==> src/rtl/sprite_pkg.sv <==
// Shared types and constants for the sprite motion engine.
package sprite_pkg;

    typedef enum logic [1:0] {
        S_IDLE   = 2'd0,
        S_UPD    = 2'd1,
        S_COLL   = 2'd2,
        S_COMMIT = 2'd3
    } state_t;

    // Guard bits added above COORD_W so p + v can go negative or past LIM without wrapping.
    localparam int ARITH_EXTRA = 2;

    function automatic int pair_count(input int n);
        return n * (n - 1) / 2;
    endfunction

endpackage

==> src/rtl/sprite_bouncer_n_if.sv <==
// Load port, frame tick and committed-frame outputs of sprite_bouncer_n.
interface sprite_bouncer_n_if
    import sprite_pkg::*;
#(
    parameter int N_SPR   = 4,
    parameter int COORD_W = 10,
    parameter int VEL_W   = 4
);
    localparam int IW = $clog2(N_SPR);

    // Load handshake: a load transfers on a clock edge where ld_valid && ld_ready;
    // ld_ready never depends on ld_valid, and the loader may hold or drop ld_valid freely.
    logic                        animate;
    logic                        ld_valid;
    logic                        ld_ready;
    logic [IW-1:0]               ld_idx;
    logic [COORD_W-1:0]          ld_x;
    logic [COORD_W-1:0]          ld_y;
    logic signed [VEL_W-1:0]     ld_vx;
    logic signed [VEL_W-1:0]     ld_vy;
    logic [N_SPR*COORD_W-1:0]    o_x;
    logic [N_SPR*COORD_W-1:0]    o_y;
    logic [N_SPR-1:0]            o_wall;
    logic [N_SPR-1:0]            o_collide;
    logic                        busy;
    logic                        done;
    logic                        overrun;
    state_t                      dbg_state;

    modport master (
        output animate, ld_valid, ld_idx, ld_x, ld_y, ld_vx, ld_vy,
        input  ld_ready, o_x, o_y, o_wall, o_collide, busy, done, overrun, dbg_state
    );

    modport slave (
        input  animate, ld_valid, ld_idx, ld_x, ld_y, ld_vx, ld_vy,
        output ld_ready, o_x, o_y, o_wall, o_collide, busy, done, overrun, dbg_state
    );

endinterface

==> src/rtl/sprite_axis_step.sv <==
// Combinational one-axis bounce: advance p by v and reflect off the [H_SIZE, LIM-1-H_SIZE] band.
module sprite_axis_step
    import sprite_pkg::*;
#(
    parameter int COORD_W = 10,
    parameter int VEL_W   = 4,
    parameter int LIM     = 640,
    parameter int H_SIZE  = 16
) (
    input  logic [COORD_W-1:0]      p,
    input  logic signed [VEL_W-1:0] v,
    output logic [COORD_W-1:0]      p_n,
    output logic signed [VEL_W-1:0] v_n,
    output logic                    hit
);
    localparam int AW = COORD_W + ARITH_EXTRA;
    localparam logic signed [AW-1:0] LO = AW'(H_SIZE);
    localparam logic signed [AW-1:0] HI = AW'(LIM - 1 - H_SIZE);

    logic signed [AW-1:0]    nxt;
    logic signed [VEL_W-1:0] v_neg;

    assign nxt = $signed({{ARITH_EXTRA{1'b0}}, p}) + $signed({{(AW-VEL_W){v[VEL_W-1]}}, v});

    // The most-negative velocity has no positive twin; clamp it to +max.
    assign v_neg = (v == {1'b1, {(VEL_W-1){1'b0}}}) ? {1'b0, {(VEL_W-1){1'b1}}} : -v;

    always_comb begin
        p_n = p;
        v_n = v;
        hit = 1'b0;
        if (v != '0) begin
            if (nxt < LO) begin
                p_n = COORD_W'(H_SIZE);
                v_n = v_neg;
                hit = 1'b1;
            end else if (nxt > HI) begin
                p_n = COORD_W'(LIM - 1 - H_SIZE);
                v_n = v_neg;
                hit = 1'b1;
            end else begin
                p_n = nxt[COORD_W-1:0];
            end
        end
    end

endmodule

==> src/rtl/sprite_bouncer_n.sv <==
// Time-multiplexed bouncing-sprite motion engine with double-buffered positions.
// Optional pairwise collision pass enabled by defining SPRITE_COLLISION_EN.
module sprite_bouncer_n
    import sprite_pkg::*;
#(
    parameter int N_SPR    = 4,
    parameter int COORD_W  = 10,
    parameter int VEL_W    = 4,
    parameter int H_SIZE   = 16,
    parameter int D_WIDTH  = 640,
    parameter int D_HEIGHT = 480
) (
    input logic               clk,
    input logic               rst,
    sprite_bouncer_n_if.slave s
);
    localparam int IW = $clog2(N_SPR);

    state_t                   state, state_n;
    logic [IW-1:0]            idx;
    logic [COORD_W-1:0]       wx [N_SPR];
    logic [COORD_W-1:0]       wy [N_SPR];
    logic signed [VEL_W-1:0]  wvx [N_SPR];
    logic signed [VEL_W-1:0]  wvy [N_SPR];
    logic [N_SPR-1:0]         acc_wall;
    logic [N_SPR*COORD_W-1:0] cx, cy;
    logic [N_SPR-1:0]         c_wall;
    logic                     done_q, overrun_q;
    logic                     last_spr;

    logic [COORD_W-1:0]       nx, ny;
    logic signed [VEL_W-1:0]  nvx, nvy;
    logic                     hx, hy;

    sprite_axis_step #(.COORD_W(COORD_W), .VEL_W(VEL_W), .LIM(D_WIDTH), .H_SIZE(H_SIZE)) u_step_x (
        .p(wx[idx]), .v(wvx[idx]), .p_n(nx), .v_n(nvx), .hit(hx)
    );

    sprite_axis_step #(.COORD_W(COORD_W), .VEL_W(VEL_W), .LIM(D_HEIGHT), .H_SIZE(H_SIZE)) u_step_y (
        .p(wy[idx]), .v(wvy[idx]), .p_n(ny), .v_n(nvy), .hit(hy)
    );

    assign last_spr = (idx == IW'(N_SPR - 1));

`ifdef SPRITE_COLLISION_EN
    localparam int NPAIR = pair_count(N_SPR);
    localparam int PCW   = $clog2(NPAIR + 1);

    logic [IW-1:0]      pi, pj;
    logic [PCW-1:0]     pc;
    logic [N_SPR-1:0]   acc_coll, c_coll;
    logic [COORD_W-1:0] dx, dy;
    logic               overlap, last_pair;

    assign dx        = (wx[pi] > wx[pj]) ? (wx[pi] - wx[pj]) : (wx[pj] - wx[pi]);
    assign dy        = (wy[pi] > wy[pj]) ? (wy[pi] - wy[pj]) : (wy[pj] - wy[pi]);
    assign overlap   = (int'(dx) < 2 * H_SIZE) && (int'(dy) < 2 * H_SIZE);
    assign last_pair = (pc == PCW'(NPAIR - 1));
    assign s.o_collide = c_coll;
`else
    assign s.o_collide = '0;
`endif

    always_ff @(posedge clk) begin
        if (rst) state <= S_IDLE;
        else     state <= state_n;
    end

    always_comb begin
        state_n = state;
        case (state)
            S_IDLE:   if (s.animate) state_n = S_UPD;
            S_UPD: begin
                if (last_spr) begin
`ifdef SPRITE_COLLISION_EN
                    state_n = S_COLL;
`else
                    state_n = S_COMMIT;
`endif
                end
            end
`ifdef SPRITE_COLLISION_EN
            S_COLL:   if (last_pair) state_n = S_COMMIT;
`endif
            S_COMMIT: state_n = S_IDLE;
            default:  state_n = S_IDLE;
        endcase
    end

    always_ff @(posedge clk) begin
        if (rst) begin
            for (int k = 0; k < N_SPR; k++) begin
                wx[k]  <= COORD_W'(H_SIZE + k * (2 * H_SIZE + 1));
                wy[k]  <= COORD_W'(D_HEIGHT / 2);
                wvx[k] <= VEL_W'(1);
                wvy[k] <= (k % 2 == 0) ? VEL_W'(1) : {VEL_W{1'b1}};
                cx[k*COORD_W +: COORD_W] <= COORD_W'(H_SIZE + k * (2 * H_SIZE + 1));
                cy[k*COORD_W +: COORD_W] <= COORD_W'(D_HEIGHT / 2);
            end
            idx       <= '0;
            acc_wall  <= '0;
            c_wall    <= '0;
            done_q    <= 1'b0;
            overrun_q <= 1'b0;
`ifdef SPRITE_COLLISION_EN
            pi <= '0; pj <= IW'(1); pc <= '0;
            acc_coll <= '0;
            c_coll   <= '0;
`endif
        end else begin
            done_q <= 1'b0;
            if (state != S_IDLE && s.animate) overrun_q <= 1'b1;
            case (state)
                S_IDLE: begin
                    if (s.animate) begin
                        idx      <= '0;
                        acc_wall <= '0;
`ifdef SPRITE_COLLISION_EN
                        pi <= '0; pj <= IW'(1); pc <= '0;
                        acc_coll <= '0;
`endif
                    end else if (s.ld_valid && int'(s.ld_idx) < N_SPR) begin
                        wx[s.ld_idx]  <= s.ld_x;
                        wy[s.ld_idx]  <= s.ld_y;
                        wvx[s.ld_idx] <= s.ld_vx;
                        wvy[s.ld_idx] <= s.ld_vy;
                    end
                end
                S_UPD: begin
                    wx[idx]       <= nx;
                    wy[idx]       <= ny;
                    wvx[idx]      <= nvx;
                    wvy[idx]      <= nvy;
                    acc_wall[idx] <= hx | hy;
                    idx           <= idx + IW'(1);
                end
`ifdef SPRITE_COLLISION_EN
                S_COLL: begin
                    if (overlap) begin
                        acc_coll[pi] <= 1'b1;
                        acc_coll[pj] <= 1'b1;
                    end
                    if (pj == IW'(N_SPR - 1)) begin
                        pi <= pi + IW'(1);
                        pj <= IW'(int'(pi) + 2);
                    end else begin
                        pj <= pj + IW'(1);
                    end
                    pc <= pc + PCW'(1);
                end
`endif
                S_COMMIT: begin
                    for (int k = 0; k < N_SPR; k++) begin
                        cx[k*COORD_W +: COORD_W] <= wx[k];
                        cy[k*COORD_W +: COORD_W] <= wy[k];
                    end
                    c_wall <= acc_wall;
`ifdef SPRITE_COLLISION_EN
                    c_coll <= acc_coll;
`endif
                    done_q <= 1'b1;
                end
                default: ;
            endcase
        end
    end

    assign s.ld_ready  = (state == S_IDLE) && !s.animate;
    assign s.o_x       = cx;
    assign s.o_y       = cy;
    assign s.o_wall    = c_wall;
    assign s.busy      = (state != S_IDLE);
    assign s.done      = done_q;
    assign s.overrun   = overrun_q;
    assign s.dbg_state = state;

endmodule

==> src/flat_wrapper.sv <==
// flat-port wrapper written by rule: the top's interface ports become plain ports
module sprite_bouncer_n_flat import sprite_pkg::*;
#(
    parameter int N_SPR    = 4,
    parameter int COORD_W  = 10,
    parameter int VEL_W    = 4,
    parameter int H_SIZE   = 16,
    parameter int D_WIDTH  = 640,
    parameter int D_HEIGHT = 480
)
  (clk, rst, s_animate, s_ld_valid, s_ld_idx, s_ld_x, s_ld_y, s_ld_vx, s_ld_vy, s_ld_ready, s_o_x, s_o_y, s_o_wall, s_o_collide, s_busy, s_done, s_overrun, s_dbg_state);
  sprite_bouncer_n_if #(.N_SPR(N_SPR), .COORD_W(COORD_W), .VEL_W(VEL_W)) s_i ();
  input logic clk;
  input logic rst;
  input wire logic [$bits(s_i.animate)-1:0] s_animate;
  input wire logic [$bits(s_i.ld_valid)-1:0] s_ld_valid;
  input wire logic [$bits(s_i.ld_idx)-1:0] s_ld_idx;
  input wire logic [$bits(s_i.ld_x)-1:0] s_ld_x;
  input wire logic [$bits(s_i.ld_y)-1:0] s_ld_y;
  input wire logic [$bits(s_i.ld_vx)-1:0] s_ld_vx;
  input wire logic [$bits(s_i.ld_vy)-1:0] s_ld_vy;
  output wire logic [$bits(s_i.ld_ready)-1:0] s_ld_ready;
  output wire logic [$bits(s_i.o_x)-1:0] s_o_x;
  output wire logic [$bits(s_i.o_y)-1:0] s_o_y;
  output wire logic [$bits(s_i.o_wall)-1:0] s_o_wall;
  output wire logic [$bits(s_i.o_collide)-1:0] s_o_collide;
  output wire logic [$bits(s_i.busy)-1:0] s_busy;
  output wire logic [$bits(s_i.done)-1:0] s_done;
  output wire logic [$bits(s_i.overrun)-1:0] s_overrun;
  output wire logic [$bits(s_i.dbg_state)-1:0] s_dbg_state;
  assign s_i.animate = s_animate;
  assign s_i.ld_valid = s_ld_valid;
  assign s_i.ld_idx = s_ld_idx;
  assign s_i.ld_x = s_ld_x;
  assign s_i.ld_y = s_ld_y;
  assign s_i.ld_vx = s_ld_vx;
  assign s_i.ld_vy = s_ld_vy;
  assign s_ld_ready = s_i.ld_ready;
  assign s_o_x = s_i.o_x;
  assign s_o_y = s_i.o_y;
  assign s_o_wall = s_i.o_wall;
  assign s_o_collide = s_i.o_collide;
  assign s_busy = s_i.busy;
  assign s_done = s_i.done;
  assign s_overrun = s_i.overrun;
  assign s_dbg_state = s_i.dbg_state;
  sprite_bouncer_n #(.N_SPR(N_SPR), .COORD_W(COORD_W), .VEL_W(VEL_W), .H_SIZE(H_SIZE), .D_WIDTH(D_WIDTH), .D_HEIGHT(D_HEIGHT)) u_core (.clk(clk), .rst(rst), .s(s_i));
endmodule
==> config.mk <==
export PLATFORM = ihp-sg13g2
export DESIGN_NAME = sprite_bouncer_n_flat
export DESIGN_NICKNAME = d
export VERILOG_FILES = /design/src/rtl/sprite_pkg.sv /design/src/rtl/sprite_bouncer_n_if.sv /design/src/rtl/sprite_axis_step.sv /design/src/rtl/sprite_bouncer_n.sv /design/src/flat_wrapper.sv
export SDC_FILE = /design/constraint.sdc
export NUM_CORES = 1
export LEC_CHECK = 0
export ABC_AREA = 1
export CELL_PAD_IN_SITES_DETAIL_PLACEMENT = 0
export CELL_PAD_IN_SITES_GLOBAL_PLACEMENT = 1
export CORE_MARGIN = 20
export CORE_UTILIZATION = 50
export CTS_BUF_LIST = sg13g2_buf_4 sg13g2_buf_8
export DETAILED_ROUTE_END_ITERATION = 16
export DONT_BUFFER_PORTS = 1
export GPL_TIMING_DRIVEN = 0
export PLACE_DENSITY = 0.95
export SKIP_LAST_GASP = 1
export SLEW_MARGIN = 10
export SYNTH_ARGS = -nofsm -noshare
export SYNTH_HDL_FRONTEND = slang
export SYNTH_SLANG_ARGS = --single-unit
==> constraint.sdc <==
create_clock -name clk -period 2.5 [get_ports clk]
set_clock_uncertainty 0.1 [all_clocks]
set_input_delay 0.125 -clock clk [delete_from_list [all_inputs] [get_ports clk]]
set_output_delay 0.125 -clock clk [all_outputs]
set_load 0.005 [all_outputs]
==> impl_summary.log, run 1 <==
[metrics] status: complete, but fails checks
[metrics] failing checks: negative setup slack
[metrics] Buffers & Inverters on Critical Path: 18
[metrics] vias in the first global route: 10700
[metrics] Maximum Capacitance Violations: 0
[metrics] most used cell along the critical path: buf_1
[metrics] Worst setup EP type: register
[metrics] diode insertion count for antenna repair: 0
[metrics] leading cell type by number of instances after synthesis: nand2_1
[metrics] Detailed Route Iter0 Violations: 851
[metrics] clock buffer count from CTS: 31
[metrics] placement row count: 52
[metrics] detailed-router iteration count before antenna repair: 5
[metrics] floorplan die width: 243 um
[metrics] number of flip-flops and latches in the synthesized netlist: 208
[metrics] number of clock sinks: 208
[metrics] register area: 10200 um^2
[metrics] startpoint of the most critical hold path: s_ld_x[5]
[metrics] total standard cell area after synthesis: 20500 um^2
[metrics] CP peak stage delay: 0.20 ns
[metrics] most used standard cells in the synthesized netlist: nand2_1 (319), dfrbpq_1 (208), a21oi_1 (165), inv_1 (148), o21ai_1 (147)
[metrics] Min Hold Slack: 0.0165 ns
[metrics] routed vias: 11000
[metrics] core box area: 39700 um^2
[metrics] initial core utilization: 51.7%
[metrics] Slew Limit Headroom: 83.2%
[metrics] post-synthesis area per instance: 14.4 um^2
[metrics] number of primary I/O pins: 128
[metrics] total number of tap cells: 0
[metrics] slew at the pin with the worst max-slew slack: 0.422 ns
[metrics] highest-delay cell along the critical path: dfrbpq_2
[metrics] Slew Viols, Final: 0
[metrics] wire per inst: 30.1 um
[metrics] final cycle utilization of the critical path: 114%
[metrics] RSZ-0062 raised after global routing: yes
[metrics] count of unique library cells instantiated by Yosys: 34
[metrics] Root Driver: buf_8
[metrics] global-route wire length before repair: 81.7 mm
[metrics] required time of the critical path: 2.55 ns
[metrics] worst min path class: input port to register
[metrics] # DRC: 0
[metrics] maximum count of clock buffers along a single path: 3
[metrics] count of synthesis-stage warnings from yosys: 1
[metrics] TritonCTS clock tree: done
[metrics] static leakage power: 1030 nW
[metrics] kind of critical path: register to register
[metrics] global router's overall resource usage: 12.4%
[metrics] Power Dens Cells: 294 nW/um^2
[metrics] CP delay by family, top: buffers and inverters
[metrics] setup_tns: -26.34 ns
[metrics] I/O Buffers: 0
[metrics] number of endpoints with negative hold slack in the final report: 0
[metrics] Tmin final: 2.84 ns
[metrics] die height: 243 um
[metrics] Remaining Overflow, GRT: 0
[metrics] number of H-tree levels: 2
[metrics] fraction of layout instances using a drive strength above 1: 19.3%
[metrics] fill cell instance count of the final layout: 1972
[metrics] Final #Nets: 1911
[metrics] post-synthesis instance total: 1421
[metrics] worst path setup slack after routing: -0.344 ns
[metrics] final standard cell utilization of the core: 65.3%
[metrics] worst endpoint data arrival time: 2.89 ns
[metrics] library cell with the largest summed area after synthesis: dfrbpq_1
[metrics] floorplan die area: 58800 um^2
[metrics] total power consumption of the routed design: 7.62 mW
[metrics] pin count of the biggest net entering global routing: 9
[metrics] routability cong.: 0.502
[metrics] primary flip-flop cell chosen by synthesis mapping: dfrbpq_1
[metrics] antenna viol nets, final: 0
[metrics] multi-input combinational cell area: 9150 um^2
[metrics] final setup fails: 108
[metrics] Area contributors post-synth: dfrbpq_1 (50%), nand2_1 (11%), a21oi_1 (7.3%)
[metrics] Setup crit start kind: register
[metrics] worst setup slack before clock tree synthesis: -1.17 ns
[metrics] estimated wirelength of the detail-placed design: 43.5 mm
[metrics] sequential element share of the synthesized area: 49.7%
[metrics] total routed wirelength: 56.5 mm
[metrics] pins over their fanout limit: 0
[metrics] via density per instance: 5.87
[metrics] IR drop worst, VDD: 0.00793 V
[metrics] clock latency at the later pin of the worst-skew pair: 0.28 ns
[metrics] signed area change from the synthesized netlist to the final layout: 26.3%
[metrics] register clock-pin slew on the reported worst setup and hold paths: 0.03 ns
[metrics] largest fanout on the critical path: 7
[metrics] Fmax: 352 MHz
[metrics] Synth top area share: 49.7%
[metrics] number of antenna violations at the first check in global routing: 0
[cell families (layout without fill, tap and decap cells)]
kind of cell           Yosys count  in the layout  synth area share (%)
AO/OA/AOI/OAI                  341            341                  15.5
AND/OR/NAND/NOR                615            615                  24.3
buffers and inverters          233            479                  8.94
XOR/XNOR                        22             22                  1.56
flip-flops                     208            208                  49.7
other                            2            212                0.0707
[power breakdown]
part	internal [mW]	total, mW	switching (mW)
logic	0.479	1.22	0.745
clock network	0.973	1.81	0.835
registers	4.52	4.58	0.0670
total	5.97	7.62	1.65
[worst reg2reg max path, delay by kind of cell (launching register included)]
kind / cells / stage delay [ns]
xor gates and xnor gates: 1 / 0.12
and+or+nand+nor: 13 / 0.89
DFF: 1 / 0.20
buffers and inverters: 18 / 1.21
AOI/OAI and AO/OA: 1 / 0.17
[registers in the layout, summed over array words and instances (netlist names), named ones only]
register,flops
s_o_x,40
u_core.wx,40
u_core.wy,40
s_o_y,35
u_core.wvx,16
u_core.wvy,16
u_core.s.o_y,5
u_core.acc_wall,4
u_core.s.o_wall,4
u_core.idx,2
u_core.s.dbg_state,2
u_core.s.done,1
u_core.s.overrun,1
[routing by layer]
| layer | track usage (%) | vias to the layer above | wire length (um) |
|---|---|---|---|
| Metal2 | 28.6 | 5024 | 26100 |
| Metal3 | 20.4 | 548 | 25600 |
| Metal5 | 0 | - | 128 |
| Metal4 | 1.68 | 17 | 4670 |
| Metal1 | - | 5423 | - |
[final cells by class]
cell class / instances / area share (%)
Multi-Input combinational cell: 978 / 35.3
Clock buffer: 33 / 3.00
Tie cell: 212 / 5.94
Inverter: 152 / 3.40
Buffer: 79 / 4.03
Timing Repair Buffer: 215 / 9.01
Sequential cell: 208 / 39.3
[through the flow]
| stage | cell area, um^2 | cells |
|---|---|---|
| floorplan | 22000 | 1631 |
| global placement | 22000 | 1631 |
| detailed placement | 22600 | 1706 |
| CTS | 25500 | 1863 |
| global route | 25900 | 1877 |
| finish | 25900 | 1877 |
[final timing paths]
kind                                   endpoint  slack (ns)  cells past startpoint
worst max-delay path            u_core.wy[1][3]       -0.34                     33
worst min-delay path            u_core.wx[0][5]        0.02                      3
worst max register to register  u_core.wy[1][3]       -0.34                     33
worst min register to register  u_core.wx[1][7]        0.19                      2
[layout by cell type, fill, tap and decap left out, types with 57 or more instances in the layout]
cell / Yosys / layout
nand2_1: 319 / 210
tiehi: 1 / 208
dfrbpq_1: 208 / 206
buf_1: 54 / 201
nand2_2: 57 / 166
o21ai_1: 147 / 147
inv_1: 148 / 144
a21oi_1: 165 / 136
nor2_1: 108 / 85
nand3_1: 57 / 57
[timing repair]
item | in CTS | in global routing
pin swaps | 65 | 52
gates resized for setup | 200 | 65
cloned | 0 | 0
hold buffers | 15 | 1
endpoints found under the hold margin | 40 | 1
setup buffers | 113 | 19
setup endpoints to repair | 116 | 113
Power figures use the tool's default switching activity.
==> inputs of run 2 (changes only) <==
Settings changed: CORE_MARGIN 20 to 30.
==> run 2 against run 1 <==
The flow still finishes with violations (negative setup slack). Global-route usage down 1.7 points. First-iteration DRC count down 13%. Utilization down 1.7 points. Sequential power about the same. Via count up 0.71%.
==> impl_summary.log, run 2 (synthesis gave the netlist of run 1 again) <==
[metrics] status: complete, but fails checks
[metrics] failing checks: negative setup slack
[metrics] initial core utilization: 50.7% (-0.97 points)
[metrics] clock latency at the later pin of the worst-skew pair: 0.28 ns (about the same)
[metrics] maximum count of clock buffers along a single path: 3 (unchanged)
[metrics] RSZ-0062 raised after global routing: yes
[metrics] floorplan die area: 69000 um^2 (+17%)
[metrics] routability cong.: 0.522 (+4.0%)
[metrics] detailed-router iteration count before antenna repair: 5 (unchanged)
[metrics] required time of the critical path: 2.56 ns (about the same)
[metrics] most frequent cells in the layout: nand2_1 (220), tiehi (208), dfrbpq_1 (206)
[metrics] final standard cell utilization of the core: 63.5% (-1.7 points)
[metrics] pins over their fanout limit: 0 (unchanged)
[metrics] R2R setup slack: -0.30 ns (+0.04 ns)
[metrics] worst min path class: input port to register
[metrics] total number of tap cells: 0 (unchanged)
[metrics] static leakage power: 1080 nW (+4.6%)
[metrics] IR drop worst, VDD: 0.0126 V (+59%)
[metrics] wire per inst: 31.0 um (+2.9%)
[metrics] Tmin final: 2.80 ns (-0.0447 ns)
[metrics] fill cell instance count of the final layout: 2099 (+6.4%)
[metrics] CP peak stage delay: 0.20 ns (about the same)
[metrics] number of H-tree levels: 2 (unchanged)
[metrics] capturing element of the worst setup path: u_core.wvx[0][2]
[metrics] Worst setup EP type: register
[metrics] number of antenna violations at the first check in global routing: 0 (unchanged)
[metrics] floorplan die width: 263 um (+8.2%)
[metrics] hold path cells: 4 (+1)
[metrics] register clock-pin slew on the reported worst setup and hold paths: 0.04 ns (about the same)
[metrics] pin count of the biggest net entering global routing: 9 (unchanged)
[metrics] number of clock sinks: 208 (unchanged)
[metrics] clock buffer count from CTS: 31 (unchanged)
[metrics] signed area change from the synthesized netlist to the final layout: 25.3%
[metrics] slew at the pin with the worst max-slew slack: 0.431 ns (+0.00944 ns)
[metrics] Fmax: 357 MHz (+1.6%)
[metrics] TritonCTS clock tree: done
[metrics] Slew Limit Headroom: 82.8% (-0.38 points)
[metrics] kind of critical path: register to register
[metrics] placement row count: 53 (+1.9%)
[metrics] final setup fails: 112 (+3.7%)
[metrics] Min Hold Slack: 0.0243 ns (+0.00784 ns)
[metrics] worst endpoint data arrival time: 2.86 ns (-0.03 ns)
[metrics] FF-to-FF End: u_core.wvx[0][2]
[metrics] number of cells on the worst reg-to-reg path: 31 (-6.1%)
[metrics] Maximum Capacitance Violations: 0 (unchanged)
[metrics] I/O Buffers: 0 (unchanged)
[metrics] die height: 263 um (+8.2%)
[metrics] Setup crit start kind: register
[metrics] Detailed Route Iter0 Violations: 744 (-13%)
[metrics] number of endpoints with negative hold slack in the final report: 0 (unchanged)
[metrics] largest fanout on the critical path: 8 (+1)
[metrics] instance count after placement with tap cells included: 1706 (unchanged)
[metrics] Layout Cells excl Fill: 1866 (-0.59%)
[metrics] highest-delay cell along the critical path: dfrbpq_2
[metrics] # DRC: 0 (unchanged)
[metrics] most used cell along the critical path: nand2_2
[metrics] estimated wirelength of the detail-placed design: 45.0 mm (+3.4%)
[metrics] Power Dens Cells: 296 nW/um^2 (+0.87%)
[metrics] final cycle utilization of the critical path: 112% (-1.8 points)
[metrics] global router's overall resource usage: 10.8% (-1.7 points)
[metrics] most common library cell in the layout ignoring fill and taps: nand2_1
[metrics] routed vias: 11100 (+0.71%)
[metrics] Slew Viols, Final: 0 (unchanged)
[metrics] Root Driver: buf_8
[metrics] diode insertion count for antenna repair: 0 (unchanged)
[metrics] Remaining Overflow, GRT: 0 (unchanged)
[metrics] vias in the first global route: 10600 (-0.72%)
[metrics] fraction of layout instances using a drive strength above 1: 18.7% (-0.58 points)
[metrics] total routed wirelength: 57.8 mm (+2.3%)
[metrics] antenna viol nets, final: 0 (unchanged)
[metrics] Final #Nets: 1900 (-0.58%)
[metrics] global-route wire length before repair: 82.7 mm (+1.2%)
[metrics] number of primary I/O pins: 128 (unchanged)
[metrics] core box area: 40500 um^2 (+1.9%)
[metrics] worst path setup slack after routing: -0.299 ns (+0.0447 ns)
[metrics] via density per instance: 5.94 (+1.3%)
==> run 2: changes by cell type in the layout (fill, tap and decap cells not counted), moves of 4 or more <==
cell / change
buf_8: -4
buf_1: -10
nand2_2: -10
nand2_1: +10
buf_2: +5
==> run 2: critical path: cells and delay by family (launching register included) <==
family,cells,cell delay (ns)
AND/OR/NAND/NOR,19,1.39
buffers and inverters,10,0.77
flip-flops,1,0.20
XOR/XNOR,1,0.12
AO/OA/AOI/OAI,1,0.10
==> run 2: cell type report <==
| type | instances | area (um^2) | share of cell area (%) |
|---|---|---|---|
| clock buffers | 33 | 778 | 3.03 |
| plain buffers | 80 | 1090 | 4.25 |
| multi-input cells | 978 | 9110 | 35.4 |
| repair buffers | 203 | 2140 | 8.31 |
| inverters | 152 | 875 | 3.40 |
| flip-flops and latches | 208 | 10200 | 39.6 |
| tie cells | 212 | 1540 | 5.98 |
==> run 2: repair_timing <==
action | CTS | global route
endpoints found under the setup margin | 116 | 112
resized for setup | 167 | 83
hold buffers | 16 | 0
setup buffers | 92 | 27
pin swaps | 67 | 51
endpoints found under the hold margin | 54 | 0
==> run 2: stage by stage <==
stage / setup WS (ns) / power, mW / TNS [ns] / cell area, um^2
2_1_floorplan: 0.271 / 5.24 / 0 / 22000
3_3_place_gp: -0.455 / 5.47 / -19.77 / 22000
3_5_place_dp: -1.14 / 5.53 / -116.39 / 22600
4_1_cts: -0.155 / 7.49 / -9.58 / 25200
5_1_grt: -0.476 / 7.84 / -42.52 / 25700
6_report: -0.299 / 7.62 / -24.75 / 25700
==> run 2: worst min path at each step <==
stage | start | end | slack, ns
final | s_ld_x[3] | u_core.wx[2][3] | 0.02
after global routing | s_ld_x[7] | u_core.wx[3][7] | 0.007
after CTS | s_ld_y[8] | u_core.wy[2][8] | 0.002
after detailed placement | s_animate | u_core.s.overrun | 0.16
after global placement | s_animate | u_core.s.overrun | 0.17
after floorplan | s_animate | u_core.s.overrun | 0.15
==> run 2: report_power, final <==
part           internal, mW  switching (mW)  total (mW)
combinational         0.486           0.754        1.24
sequential             4.52          0.0671        4.58
clock                 0.972           0.827        1.80
total                  5.98            1.65        7.62
==> run 2: metal layers <==
layer   vias up  part of all wire [%]  wire length [um]  GRT usage, %
Metal5        -                  0.16                93             0
Metal4       12                   9.0              5200          1.29
Metal1     5416                     -                 -             -
Metal3      607                    45             25900          17.4
Metal2     5055                    46             26600          25.2
==> inputs of run 3 (changes only) <==
Settings changed: CORE_ASPECT_RATIO from default to 0.75, CORE_UTILIZATION 50 to 25, PLACE_DENSITY 0.95 to 0.59.
Clock period 2.5 ns to 2.6 ns, I/O delays scaled along.
==> run 3 against run 2 <==
The run still ends with negative setup slack unresolved. Cell count up 0.75%. Sequential power decreased by 4%. Die area rose by 75%. Register-to-register slack better by 0.13 ns. Final area rose by 1.0%. Via count fell by 3.1%. Clock-buffer cell count did not move. Total power down 2.2%. Sequential share of layout area shrank 0.41 points.
==> impl_summary.log, run 3 (synthesis gave the netlist of run 1 again) <==
[metrics] startpoint of the most critical hold path: s_ld_y[8]
[metrics] via density per instance: 5.72 (-3.8%)
[metrics] instance count after placement with tap cells included: 1706 (unchanged)
[metrics] FF-to-FF End: u_core.wvx[0][3]
[metrics] CP peak stage delay: 0.20 ns (about the same)
[metrics] signed area change from the synthesized netlist to the final layout: 26.6%
[metrics] Tmin final: 2.77 ns (-0.0300 ns)
[metrics] # DRC: 0 (unchanged)
[metrics] pins over their fanout limit: 0 (unchanged)
[metrics] static leakage power: 3570 nW (+230%)
[metrics] final design instance area without fill: 26000 um^2 (+1.0%)
[metrics] register clock-pin slew on the reported worst setup and hold paths: 0.04 ns (about the same)
[metrics] Hold Crit Endpoint: u_core.wy[0][8]
[metrics] total number of tap cells: 0 (unchanged)
[metrics] fraction of layout instances using a drive strength above 1: 19.5% (+0.76 points)
[metrics] fill cell instance count of the final layout: 5467 (+160%)
[metrics] Fmax: 361 MHz (+1.1%)
[metrics] most common library cell in the layout ignoring fill and taps: nand2_1
[metrics] Slew Limit Headroom: 83.4% (+0.57 points)
[metrics] pin count of the biggest net entering global routing: 9 (unchanged)
[metrics] core box area: 81100 um^2 (+100%)
[metrics] IR drop worst, VDD: 0.00744 V (-41%)
[metrics] failing checks: negative setup slack
[metrics] Detailed Route Iter0 Violations: 567 (-24%)
[metrics] number of H-tree levels: 2 (unchanged)
[metrics] Power Dens Cells: 287 nW/um^2 (-3.2%)
[metrics] number of endpoints with negative hold slack in the final report: 0 (unchanged)
[metrics] register area: 10200 um^2 (unchanged)
[metrics] number of primary I/O pins: 128 (unchanged)
[metrics] Final #Nets: 1912 (+0.63%)
[metrics] die height: 308 um (+17%)
[metrics] most used cell along the critical path: buf_16
[metrics] number of cells on the worst reg-to-reg path: 25 (-19%)
[metrics] worst setup slack before clock tree synthesis: -1.46 ns (-0.323 ns)
[metrics] diode insertion count for antenna repair: 0 (unchanged)
[metrics] TritonCTS clock tree: done
[metrics] wire per inst: 35.7 um (+15%)
[metrics] placed standard-cell area: 22600 um^2 (unchanged)
[metrics] detailed-router iteration count before antenna repair: 5 (unchanged)
[metrics] clock latency at the later pin of the worst-skew pair: 0.29 ns (about the same)
[metrics] final cycle utilization of the critical path: 107% (-5.5 points)
[metrics] floorplan die width: 391 um (+49%)
[metrics] Slew Viols, Final: 0 (unchanged)
[metrics] initial core utilization: 25.3% (-25 points)
[metrics] Root Driver: buf_8
[metrics] number of antenna violations at the first check in global routing: 0 (unchanged)
[metrics] floorplan die area: 120000 um^2 (+75%)
[metrics] detailed-routed wire length on Metal4: 1.93 mm (-63%)
[metrics] RSZ-0062 raised after global routing: yes
[metrics] I/O Buffers: 0 (unchanged)
[metrics] number of clock sinks: 208 (unchanged)
[metrics] Worst setup EP type: register
[metrics] wire length on Metal2: 34.8 mm (+31%)
[metrics] placement row count: 65 (+23%)
[metrics] R2R setup slack: -0.17 ns (+0.13 ns)
[metrics] vias in the first global route: 10800 (+1.5%)
[metrics] antenna viol nets, final: 0 (unchanged)
[metrics] global router's overall resource usage: 7.08% (-3.7 points)
[metrics] Remaining Overflow, GRT: 0 (unchanged)
[metrics] clock buffer count from CTS: 32 (+3.2%)
[metrics] Layout Cells excl Fill: 1880 (+0.75%)
[metrics] setup_tns: -12.97 ns (+11.78 ns)
[metrics] routability cong.: 0.481 (-7.9%)
[metrics] multi-input combinational cell area: 9120 um^2 (about the same)
[metrics] kind of critical path: register to register
[metrics] worst min path class: input port to register
[metrics] Setup crit start kind: register
[metrics] total routed wirelength: 67.1 mm (+16%)
[metrics] status: complete, but fails checks
[metrics] worst path setup slack after routing: -0.169 ns (+0.130 ns)
[metrics] total power consumption of the routed design: 7.46 mW (-2.2%)
[metrics] required time of the critical path: 2.67 ns (+0.11 ns)
[metrics] estimated wirelength of the detail-placed design: 54.0 mm (+20%)
[metrics] maximum count of clock buffers along a single path: 3 (unchanged)
[metrics] highest-delay cell along the critical path: dfrbpq_2
[metrics] largest fanout on the critical path: 8 (unchanged)
[metrics] sum of Metal3 wire segment lengths after detailed routing: 30.4 mm (+17%)
[metrics] slew at the pin with the worst max-slew slack: 0.417 ns (-0.0143 ns)
[metrics] worst endpoint data arrival time: 2.84 ns (-0.02 ns)
[metrics] global-route wire length before repair: 92.3 mm (+12%)
[metrics] most frequent cells in the layout: nand2_1 (223), tiehi (208), dfrbpq_1 (206)
[metrics] Maximum Capacitance Violations: 0 (unchanged)
[metrics] final setup fails: 104 (-7.1%)
[metrics] routed vias: 10800 (-3.1%)
[metrics] hold path cells: 3 (-1)
==> run 3: layout make-up <==
cell class                      instances  share of cell area, %
Inverter                              152                   3.43
Timing Repair Buffer                  213                   9.05
Tie cell                              212                   5.92
Multi-Input combinational cell        978                   35.1
Clock inverter                          3                  0.112
Buffer                                 81                   4.20
Sequential cell                       208                   39.2
Clock buffer                           33                   2.99
==> run 3: worst max-delay path, delay by kind of cell, from the launching register on <==
kind	cells	cell delay [ns]
AND/OR/NAND/NOR	9	0.98
buffers and inverters	12	0.94
AO/OA/AOI/OAI	3	0.32
flip-flops	1	0.20
XOR/XNOR	1	0.12
==> run 3: timing repair <==
item                                   4_1_cts  5_1_grt
hold buffers                                16        0
pin swaps                                   53       55
resized for setup                          184       90
setup endpoints to repair                  116      113
endpoints found under the hold margin       53        0
setup buffers                               92       36
==> run 3: how the worst max path moves through the flow <==
stage,start,to,slack (ns),cells past startpoint
finish,register,u_core.wvx[0][3],-0.17,25
global route,register,u_core.wvx[1][1],-0.36,27
floorplan,register,u_core.wy[3][2],0.37,27
detailed placement,register,u_core.wx[3][7],-1.46,24
global placement,u_core.s.dbg_state[0],u_core.wx[2][6],-0.61,15
CTS,register,u_core.wvy[1][1],-0.13,30
==> run 3: through the flow <==
stage / hold WS (ns) / util (%)
4_1_cts: 0.000969 / 31.3
5_1_grt: 0.0169 / 32.0
3_3_place_gp: 0.167 / 27.2
3_5_place_dp: 0.168 / 27.8
6_report: 0.0256 / 32.0
2_1_floorplan: 0.155 / -
==> run 3: metal layers <==
layer | part of all wire, % | up-vias | global-route usage (%)
Metal4 | 2.9 | 2 | 0.225
Metal2 | 52 | 5076 | 16.9
Metal1 | - | 5438 | -
Metal5 | 0.0045 | - | 0
Metal3 | 45 | 235 | 11.8
==> run 3: where the power goes <==
group / switching, mW / internal [mW] / total (mW)
Sequential: 0.0676 / 4.34 / 4.41
Clock: 0.877 / 0.946 / 1.83
Combinational: 0.747 / 0.477 / 1.22
Total: 1.69 / 5.77 / 7.46
